==> config.mk <==
export PLATFORM = ihp-sg13g2
export DESIGN_NAME = cmd_write_defer_queue_flat
export DESIGN_NICKNAME = d
export VERILOG_FILES = /design/src/rtl/sparkbox_gpu_pkg.sv /design/src/rtl/cmd_write_defer_queue_if.sv /design/src/rtl/cmd_sync_fifo.sv /design/src/rtl/cmd_write_defer_queue.sv /design/src/flat_wrapper.sv
export SDC_FILE = /design/constraint.sdc
export NUM_CORES = 2
export LEC_CHECK = 0
export BUFFER_PORTS_ARGS = -buffer_cell sg13g2_buf_4
export CAP_MARGIN = 20
export CELL_PAD_IN_SITES_DETAIL_PLACEMENT = 0
export CELL_PAD_IN_SITES_GLOBAL_PLACEMENT = 1
export CORE_ASPECT_RATIO = 0.9
export CORE_MARGIN = 24
export CORE_UTILIZATION = 45
export CTS_BUF_LIST = sg13g2_buf_2
export CTS_CLUSTER_DIAMETER = 40
export DETAILED_ROUTE_END_ITERATION = 10
export PLACE_DENSITY = 0.69
export SLEW_MARGIN = 20
export SYNTH_ARGS = -nofsm -noshare
export SYNTH_HDL_FRONTEND = slang
export SYNTH_SLANG_ARGS = --single-unit
==> constraint.sdc <==
create_clock -name clk_in -period 2.3 [get_ports clk_in]
set_input_delay 0.23 -clock clk_in [delete_from_list [all_inputs] [get_ports clk_in]]
set_output_delay 0.23 -clock clk_in [all_outputs]
set_load 0.02 [all_outputs]
==> src/rtl/sparkbox_gpu_pkg.sv <==
// Shared GPU command-path types: render/defer state encoding, default bus widths
// and the default-width packed write-queue entry.
package sparkbox_gpu_pkg;

    localparam int DATA_W_DEF = 16;
    localparam int ADDR_W_DEF = 16;
    localparam int DEPTH_DEF  = 64;

    typedef enum logic [1:0] {
        IDLE   = 2'd0,
        RENDER = 2'd1,
        DRAIN  = 2'd2
    } state_t;

    typedef struct packed {
        logic [ADDR_W_DEF-1:0] addr;
        logic [DATA_W_DEF-1:0] data;
    } wr_entry_t;

endpackage

==> src/rtl/cmd_write_defer_queue_if.sv <==
// Command, read-request and write-port handshakes of the write defer queue.
// The slave modport is the queue itself; master is its surroundings.
interface cmd_write_defer_queue_if #(
    parameter int ADDR_W = 16,
    parameter int DATA_W = 16
) ();
    logic              cmd_valid;
    logic              cmd_ready;
    logic              cmd_is_write;
    logic [ADDR_W-1:0] cmd_addr;
    logic [DATA_W-1:0] cmd_wdata;

    logic              rd_valid;
    logic              rd_ready;
    logic [ADDR_W-1:0] rd_addr;

    logic              wr_valid;
    logic              wr_ready;
    logic [ADDR_W-1:0] wr_addr;
    logic [DATA_W-1:0] wr_data;

    modport slave (
        input  cmd_valid, cmd_is_write, cmd_addr, cmd_wdata, rd_ready, wr_ready,
        output cmd_ready, rd_valid, rd_addr, wr_valid, wr_addr, wr_data
    );

    modport master (
        output cmd_valid, cmd_is_write, cmd_addr, cmd_wdata, rd_ready, wr_ready,
        input  cmd_ready, rd_valid, rd_addr, wr_valid, wr_addr, wr_data
    );
endinterface

==> src/rtl/cmd_sync_fifo.sv <==
// Parameterised synchronous FIFO with full/empty/count; head word is visible on
// o_rdata whenever the FIFO is non-empty. Push is honoured when full if a pop coincides.
module cmd_sync_fifo #(
    parameter int WIDTH = 32,
    parameter int DEPTH = 64
) (
    input  logic                     clk_in,
    input  logic                     reset_in,
    input  logic                     i_push,
    input  logic                     i_pop,
    input  logic [WIDTH-1:0]         i_wdata,
    output logic [WIDTH-1:0]         o_rdata,
    output logic                     o_full,
    output logic                     o_empty,
    output logic [$clog2(DEPTH):0]   o_count
);
    localparam int PTR_W = $clog2(DEPTH);
    localparam int CNT_W = PTR_W + 1;

    logic [WIDTH-1:0] r_mem [DEPTH];
    logic [PTR_W-1:0] r_wr_ptr;
    logic [PTR_W-1:0] r_rd_ptr;
    logic [CNT_W-1:0] r_count;
    logic             w_do_push;
    logic             w_do_pop;

    assign o_full    = (r_count == CNT_W'(DEPTH));
    assign o_empty   = (r_count == '0);
    assign o_count   = r_count;
    assign o_rdata   = r_mem[r_rd_ptr];
    assign w_do_pop  = i_pop && !o_empty;
    assign w_do_push = i_push && (!o_full || w_do_pop);

    always_ff @(posedge clk_in) begin
        if (reset_in) begin
            r_wr_ptr <= '0;
            r_rd_ptr <= '0;
            r_count  <= '0;
        end else begin
            if (w_do_push) r_wr_ptr <= r_wr_ptr + PTR_W'(1);
            if (w_do_pop)  r_rd_ptr <= r_rd_ptr + PTR_W'(1);
            case ({w_do_push, w_do_pop})
                2'b10:   r_count <= r_count + CNT_W'(1);
                2'b01:   r_count <= r_count - CNT_W'(1);
                default: r_count <= r_count;
            endcase
        end
    end

    // NOTE: storage has no reset; the pointers alone define which words are valid.
    always_ff @(posedge clk_in) begin
        if (w_do_push) r_mem[r_wr_ptr] <= i_wdata;
    end
endmodule

==> src/rtl/cmd_write_defer_queue.sv <==
// Defers command writes issued during a frame render and retires them in order afterwards;
// reads bypass through a one-entry stage. Optional macro DEFER_STATS_EN adds occupancy stats.
module cmd_write_defer_queue
    import sparkbox_gpu_pkg::*;
#(
    parameter int DATA_W = DATA_W_DEF,
    parameter int ADDR_W = ADDR_W_DEF,
    parameter int DEPTH  = DEPTH_DEF
) (
    input  logic                   clk_in,
    input  logic                   reset_in,
    cmd_write_defer_queue_if.slave bus,
    input  logic                   render_active,
    output logic                   render_ok,
    output logic [$clog2(DEPTH):0] queue_count,
    output logic                   order_err
`ifdef DEFER_STATS_EN
    ,
    output logic [$clog2(DEPTH):0] max_count,
    output logic [15:0]            stall_cycles
`endif
);
    localparam int CNT_W = $clog2(DEPTH) + 1;

    typedef struct packed {
        logic [ADDR_W-1:0] addr;
        logic [DATA_W-1:0] data;
    } entry_t;

    state_t              r_state;
    state_t              w_state_next;
    logic                r_render_ok;
    logic                r_order_err;
    logic                r_rd_valid;
    logic [ADDR_W-1:0]   r_rd_addr;

    entry_t              w_push_entry;
    entry_t              w_head;
    logic [$bits(entry_t)-1:0] w_head_bits;
    logic                w_full;
    logic                w_empty;
    logic                w_empty_next;
    logic [CNT_W-1:0]    w_count;
    logic                w_push;
    logic                w_pop;
    logic                w_wr_valid;
    logic                w_rd_slot_ok;
    logic                w_cmd_ready;
    logic                w_rd_accept;

    assign w_push_entry = '{addr: bus.cmd_addr, data: bus.cmd_wdata};
    assign w_head       = entry_t'(w_head_bits);

    cmd_sync_fifo #(
        .WIDTH ($bits(entry_t)),
        .DEPTH (DEPTH)
    ) u_fifo (
        .clk_in   (clk_in),
        .reset_in (reset_in),
        .i_push   (w_push),
        .i_pop    (w_pop),
        .i_wdata  (w_push_entry),
        .o_rdata  (w_head_bits),
        .o_full   (w_full),
        .o_empty  (w_empty),
        .o_count  (w_count)
    );

    always_ff @(posedge clk_in) begin
        if (reset_in) r_state <= IDLE;
        else          r_state <= w_state_next;
    end

    // Queue is empty after this edge if nothing is pushed and it is (or becomes) drained.
    assign w_empty_next = !w_push && (w_empty || (w_count == CNT_W'(1) && w_pop));

    always_comb begin
        w_state_next = r_state;
        case (r_state)
            IDLE:    if (render_active) w_state_next = RENDER;
            RENDER:  if (!render_active) w_state_next = w_empty ? IDLE : DRAIN;
            DRAIN: begin
                if (render_active)     w_state_next = RENDER;
                else if (w_empty_next) w_state_next = IDLE;
            end
            default: w_state_next = IDLE;
        endcase
    end

    // Writes are gated off combinationally by render_active so none escapes on its rising cycle.
    always_comb begin
        w_wr_valid   = !w_empty && (r_state != RENDER) && !render_active;
        w_pop        = w_wr_valid && bus.wr_ready;
        w_rd_slot_ok = !r_rd_valid && ((r_state == RENDER) || w_empty);
        w_cmd_ready  = bus.cmd_valid && !reset_in &&
                       (bus.cmd_is_write ? (!w_full || w_pop) : w_rd_slot_ok);
        w_push       = w_cmd_ready && bus.cmd_is_write;
        w_rd_accept  = w_cmd_ready && !bus.cmd_is_write;
    end

    always_ff @(posedge clk_in) begin
        if (reset_in) begin
            r_render_ok <= 1'b1;
            r_order_err <= 1'b0;
            r_rd_valid  <= 1'b0;
            r_rd_addr   <= '0;
        end else begin
            r_render_ok <= (w_state_next == IDLE) && w_empty_next;
            if (r_state == DRAIN && render_active) r_order_err <= 1'b1;
            if (w_rd_accept) begin
                r_rd_valid <= 1'b1;
                r_rd_addr  <= bus.cmd_addr;
            end else if (bus.rd_ready) begin
                r_rd_valid <= 1'b0;
            end
        end
    end

    assign bus.cmd_ready = w_cmd_ready;
    assign bus.wr_valid  = w_wr_valid;
    assign bus.wr_addr   = w_wr_valid ? w_head.addr : '0;
    assign bus.wr_data   = w_wr_valid ? w_head.data : '0;
    assign bus.rd_valid  = r_rd_valid;
    assign bus.rd_addr   = r_rd_addr;
    assign render_ok     = r_render_ok;
    assign queue_count   = w_count;
    assign order_err     = r_order_err;

`ifdef DEFER_STATS_EN
    logic [CNT_W-1:0] r_max_count;
    logic [15:0]      r_stall_cycles;

    always_ff @(posedge clk_in) begin
        if (reset_in) begin
            r_max_count    <= '0;
            r_stall_cycles <= '0;
        end else begin
            if (w_count > r_max_count) r_max_count <= w_count;
            if (bus.cmd_valid && bus.cmd_is_write && w_full && r_stall_cycles != 16'hFFFF)
                r_stall_cycles <= r_stall_cycles + 16'd1;
        end
    end

    assign max_count    = r_max_count;
    assign stall_cycles = r_stall_cycles;
`endif
endmodule

==> src/flat_wrapper.sv <==
// flat-port wrapper written by rule: the top's interface ports become plain ports
module cmd_write_defer_queue_flat import sparkbox_gpu_pkg::*;
#(
    parameter int DATA_W = DATA_W_DEF,
    parameter int ADDR_W = ADDR_W_DEF,
    parameter int DEPTH  = DEPTH_DEF
)
  (clk_in, reset_in, render_active, render_ok, queue_count, order_err, bus_cmd_valid, bus_cmd_is_write, bus_cmd_addr, bus_cmd_wdata, bus_rd_ready, bus_wr_ready, bus_cmd_ready, bus_rd_valid, bus_rd_addr, bus_wr_valid, bus_wr_addr, bus_wr_data);
  cmd_write_defer_queue_if #(.ADDR_W(ADDR_W), .DATA_W(DATA_W)) bus_i ();
  input  logic clk_in;
  input  logic reset_in;
  input  logic render_active;
  output logic render_ok;
  output logic [$clog2(DEPTH):0] queue_count;
  output logic order_err;
  input wire logic [$bits(bus_i.cmd_valid)-1:0] bus_cmd_valid;
  input wire logic [$bits(bus_i.cmd_is_write)-1:0] bus_cmd_is_write;
  input wire logic [$bits(bus_i.cmd_addr)-1:0] bus_cmd_addr;
  input wire logic [$bits(bus_i.cmd_wdata)-1:0] bus_cmd_wdata;
  input wire logic [$bits(bus_i.rd_ready)-1:0] bus_rd_ready;
  input wire logic [$bits(bus_i.wr_ready)-1:0] bus_wr_ready;
  output wire logic [$bits(bus_i.cmd_ready)-1:0] bus_cmd_ready;
  output wire logic [$bits(bus_i.rd_valid)-1:0] bus_rd_valid;
  output wire logic [$bits(bus_i.rd_addr)-1:0] bus_rd_addr;
  output wire logic [$bits(bus_i.wr_valid)-1:0] bus_wr_valid;
  output wire logic [$bits(bus_i.wr_addr)-1:0] bus_wr_addr;
  output wire logic [$bits(bus_i.wr_data)-1:0] bus_wr_data;
  assign bus_i.cmd_valid = bus_cmd_valid;
  assign bus_i.cmd_is_write = bus_cmd_is_write;
  assign bus_i.cmd_addr = bus_cmd_addr;
  assign bus_i.cmd_wdata = bus_cmd_wdata;
  assign bus_i.rd_ready = bus_rd_ready;
  assign bus_i.wr_ready = bus_wr_ready;
  assign bus_cmd_ready = bus_i.cmd_ready;
  assign bus_rd_valid = bus_i.rd_valid;
  assign bus_rd_addr = bus_i.rd_addr;
  assign bus_wr_valid = bus_i.wr_valid;
  assign bus_wr_addr = bus_i.wr_addr;
  assign bus_wr_data = bus_i.wr_data;
  cmd_write_defer_queue #(.DATA_W(DATA_W), .ADDR_W(ADDR_W), .DEPTH(DEPTH)) u_core (.clk_in(clk_in), .reset_in(reset_in), .bus(bus_i), .render_active(render_active), .render_ok(render_ok), .queue_count(queue_count), .order_err(order_err));
endmodule
# == Yosys cells after proc, flatten, opt, wreduce, memory -nomap -nowiden ==
# Memories as Yosys holds them, arrays and structs flattened. A register that Yosys moved wholly into a read port is not among the register bits.
# Cells that the tools add are included.
# classes
n_addsub,4
eq_ne,7
muxes,16
reduce_logical,30
# op_table
op,n
two-way mux 16 bit,2
logical AND 1 bit,14
one-hot mux 7 bit (2 select lines),1
"adder 6 x 1 -> 6 bit, second input constant",2
two-way mux 6 bit,2
two-way mux 2 bit,5
"adder 7 x 1 -> 7 bit, second input constant",1
"== test 7 x 1 -> 1 bit, second input constant",1
"== test 7 bit, second input constant",1
zero test 1 bit,7
zero test 7 bit,1
"subtractor 7 x 1 -> 7 bit, second input constant",1
one-hot mux 2 bit (3 select lines),1
two-way mux 1 bit,5
"== test 2 x 1 -> 1 bit, second input constant",2
"== test 2 bit, second input constant",2
zero test 2 bit,2
logical OR 1 bit,4
nonzero test 2 bit,2
"!= test 2 x 1 -> 1 bit, second input constant",1
# totals
register_bits,40
ram_bits,2048
input_bits,39
output_inout_bits,60
word_cells,66
mem_count,1
# memory_table
name,words,word_bits,rd,rd_ports_with_merged_regs,wr,line_no,source
u_core.u_fifo.r_mem,64,32,1,1,1,cmd_sync_fifo.sv:20,logic [WIDTH-1:0] r_mem [DEPTH];

# == Longest topological paths before layout ==
# depth
word_depth,16
ltp_mapped,13
depth_no_buf,6

# == Cells and area by module ==
# Synthesis repeated with hierarchy kept, for this count alone.
# hier_totals
hier_cells,6160
hier_area_um2,182371.9
# by_module_without_submodules
mod,n_inst,cells_each,area_each_um2
cmd_sync_fifo,1,6030,180154.7
cmd_write_defer_queue,1,130,2217.2

# == Least setup slack after synthesis ==
# No wires, ideal clock.
# synth_timing
kind,flip-flop to flip-flop
start,"register u_core.u_fifo.r_count[2], in the netlist u_core.u_fifo.o_count[2]"
end,memory u_core.u_fifo.r_mem[32][10]
setup_time_ps,122
arrival_ps,1693
t_required_ps,2178
path_slack_ps,484
stages_incl_launch_ff,14
path_buffers,7
path_cell_list,dfrbpq_1 > buf_16 > or4_1 > buf_4 > or3_1 > buf_8 > nand3_1 > buf_4 > nand4_1 > buf_4 > nor4_2 > buf_8 > buf_16 > mux2_1
# synth_via
elab_chain_len,12
word_cells_on_any_way,18
cone_classes,eq/ne: 1; mux: 3; reduce/logical: 14
# synth_lines
item,line_no,source
from (decl),cmd_sync_fifo.sv:23,logic [CNT_W-1:0] r_count;
from (signal assigned),cmd_sync_fifo.sv:43,2'b10: r_count <= r_count + CNT_W'(1);
from (signal assigned),cmd_sync_fifo.sv:44,2'b01: r_count <= r_count - CNT_W'(1);
from (signal assigned),cmd_sync_fifo.sv:45,default: r_count <= r_count;
zero test 7 bit,cmd_sync_fifo.sv:28,assign o_empty = (r_count == '0);
zero test 1 bit,"cmd_sync_fifo.sv:31, cmd_write_defer_queue.sv:92",
logical AND 1 bit (2 in series),cmd_write_defer_queue.sv:92,w_wr_valid = !w_empty && (r_state != RENDER) && !render_active;
logical AND 1 bit,cmd_write_defer_queue.sv:93,w_pop = w_wr_valid && bus.wr_ready;
logical OR 1 bit,cmd_write_defer_queue.sv:96,(bus.cmd_is_write ? (!w_full || w_pop) : w_rd_slot_ok);
two-way mux 1 bit,cmd_write_defer_queue.sv:96,
logical AND 1 bit,cmd_write_defer_queue.sv:95,w_cmd_ready = bus.cmd_valid && !reset_in &&
logical AND 1 bit,cmd_write_defer_queue.sv:97,w_push = w_cmd_ready && bus.cmd_is_write;
logical AND 1 bit *,cmd_sync_fifo.sv:32,assign w_do_push = i_push && (!o_full || w_do_pop);
two-way mux 1 bit *,cmd_sync_fifo.sv:52,if (w_do_push) r_mem[r_wr_ptr] <= i_wdata;
two-way mux 1 bit (implied by the code) *,cmd_sync_fifo.sv:52,
to (decl),cmd_sync_fifo.sv:20,
# Mark *: on every way between the ends. The rest lies on a longest branch, timed or not.

==> flow_summary.toml <==
[synth]
synth-seq-cells = 2094
synth_cells = 6346
synth_ff_type = "dfrbpq_1"
yosys_warnings = 1
syn_area_um2 = 179000
synth_cell_types = 36
yosysSeqAreaShare = 0.572
synth_area_per_cell_um2 = 28.3

[floorplanning]
die_y_um = 647
ioPinCount = 99
core-area_um2 = 395000
chipWidth_um = 714
num_rows = 157
tap_cells = 0
die-area_um2 = 462000
initial_utilization = 0.455

[clocking]
h-tree-depth = 6
cts.sinks = 2094
cts_inserted_buffers = 517
ctsRootBufferMaster = "buf_2"
path_clk_slew_ns = 0.08
clk_latency_ns = 1.00
clockBufferDepth = 4
cts_tree = "done"

[layout]
fill_cells = 20300
seqCellArea_um2 = 103000
final_layout_size_suffix_gt1_frac = 0.171
final_cell_mix = "mux2_1, tiehi, dfrbpq_1"
final_cells = 9977
final_area_um2 = 212000
syn2layout_area_growth_pct = 18.0
final_nets = 9663
fin_util = 0.536
multi_input_area_um2 = 67100
layout.cells.most_common = "mux2_1"

[pwr]
powerDensity_nw_per_um2 = 325
peakVddDrop_mv = 4.54
power.leakage_uw = 12.8

[timing]
rsz0062_at_grt = "yes"
drv_fanout = 1
drv_slew = 0
setup_tns_ns = -19.64
fin_crit_ns = 3.03
hold_ws_ns = 0.282
hold_violations = 0
finClkSkew_ns = 0.0779
setup_viol = 41
tightestPinTransition_ns = 0.502
finalCritPeriodShare = 1.32
max_freq_mhz = 330
relSlewSlack = 0.800
layout_setup_ws_ns = -0.731

[drt]
metal3_length_mm = 214
drc_errors = 0
drtPass1Iterations = 5
drt_iter0_drc = 2898
ant_nets = 0
wl_metal4_mm = 8.53
via_per_inst = 5.99
wire_per_inst_um = 44.3
num_vias = 59800
wirelength_mm = 442
wl_metal2_mm = 219

[min_path]
hold_path.class = "in -> reg"

[worst_setup_path]
worstSetupPathType = "reg -> out"
path_max_fanout = 8
cp-end-kind = "output port"
crit_chain = "buf_16 -> buf_8 -> buf_4 -> buf_8 -> buf_8 -> mux4_1 -> o21ai_1 -> a22oi_1 -> nand2_1 -> o21ai_1 -> buf_4"
cp.arrival_ns = 2.80
critPathMaxStageDelay_ns = 0.27
worst_path_max_delay_cell = "o21ai_1"
critPathRequiredTime_ns = 2.07
crit_top_cell = "buf_8"
setup.worst_path.start_class = "register"

[outcome]
status = "complete, but fails checks"
violations = "fanout limit, setup timing"

[placed_design]
dpl_cell_area_um2 = 198000
post-dp-hpwl_mm = 331
placed_cells = 8937
port_buffers = 98
finalWeightedCongestion = 0.475

[grt]
grtUsageTotal = 0.120
first_global_vias = 64900
antenna_found_initial = 6
grt_pass1_wl_mm = 607
overflow = 0
grt_max_degree = 17

[run]
maxCapViolCount = 0
## cells in the mapped netlist, types with 20 or more instances
cell      instances  area [um^2]
mux4_1          545        20800
nand3_1          39          354
nor2_1           91          660
mux2_1         2119        38400
a221oi_1         23          334
a22oi_1          43          466
o21ai_1         113         1030
nand2b_1         91          826
nand2_1         114          827
a21oi_1          77          699
buf_1           330         2400
and2_1           37          336
buf_8           176         4150
buf_2           126         1140
nor2b_1          35          318
nor3_1           20          181
buf_4           127         1840
dfrbpq_1       2094       103000
## kinds of logic (layout without fill, tap and decap cells)
logic type,count (synthesis),count (layout),share of synthesized area
mux,2664,2664,0.330
flops,2094,2094,0.572
buf+inv,787,2324,0.0569
simple gates,523,523,0.0259
compound gates,260,260,0.0143
xor+xnor,17,17,0.00137
other cells,1,2095,0.0000404
## registers in the layout, indices dropped and copies added, names as in the netlist, 2 cells and up, named ones only
| name | cells |
|---|---|
| u_core.r_state | 2 |
| u_core.u_fifo.r_rd_ptr | 6 |
| u_core.u_fifo.o_count | 7 |
| u_core.bus.rd_addr | 16 |
| u_core.u_fifo.r_wr_ptr | 6 |
| u_core.u_fifo.r_mem | 2048 |
## final timing paths
check / from / end / slack (ns) / depth (start not counted)
worst min register to register: u_core.bus.rd_addr[5]$_SDFFE_PP0P_ / u_core.bus.rd_addr[5]$_SDFFE_PP0P_ / 0.31 / 2
worst max-delay path: register / bus_wr_data[4] / -0.73 / 11
worst max register to register: u_core.u_fifo.o_count[3]$_SDFFE_PP0P_ / u_core.u_fifo.r_mem[22][14]$_DFFE_PP_ / 0.13 / 11
worst min-delay path: render_active / u_core.u_fifo.r_mem[56][21]$_DFFE_PP_ / 0.28 / 8
## routing by layer
metal / vias up / track usage / share of wire
Metal5: - / 0 / 0.00052
Metal3: 835 / 0.212 / 0.49
Metal2: 28700 / 0.268 / 0.49
Metal1: 30200 / - / -
Metal4: 30 / 0.00323 / 0.019
## report_power, final
group / switching (uW) / internal (uW)
combinational: 1650 / 1310
sequential: 199 / 49400
clock: 10600 / 5570
## cell type report
type | count | area share
clock buffers | 529 | 0.0227
repair buffers | 1438 | 0.0898
diodes | 1 | 0.0000257
inverters | 15 | 0.000497
multi-input cells | 3464 | 0.317
tie cells | 2094 | 0.0718
clock inverters | 342 | 0.0139
flip-flops and latches | 2094 | 0.485
## stage by stage
step	power, uW	worst slack, ns
floorplan	52400	0.484
global placement	53300	-0.472
detailed placement	53300	-0.489
CTS	68400	-0.919
global route	70300	-1.13
finish	68700	-0.731
## worst max-delay path: cells and delay by family, from the launching register on
family,cells,cell delay (ns)
DFF,1,0.25
buffers and inverters,6,0.78
muxes,1,0.15
AOI/OAI and AO/OA,3,0.50
and+or+nand+nor,1,0.09
## timing repair
action / in CTS / in global routing
setup buffers: 46 / 40
setup endpoints to repair: 149 / 346
hold buffers: 83 / 6
pin swaps: 70 / 75
endpoints found under the hold margin: 2093 / 14
gates resized for setup: 415 / 114
Note: power is estimated with default switching activity, not from simulation.
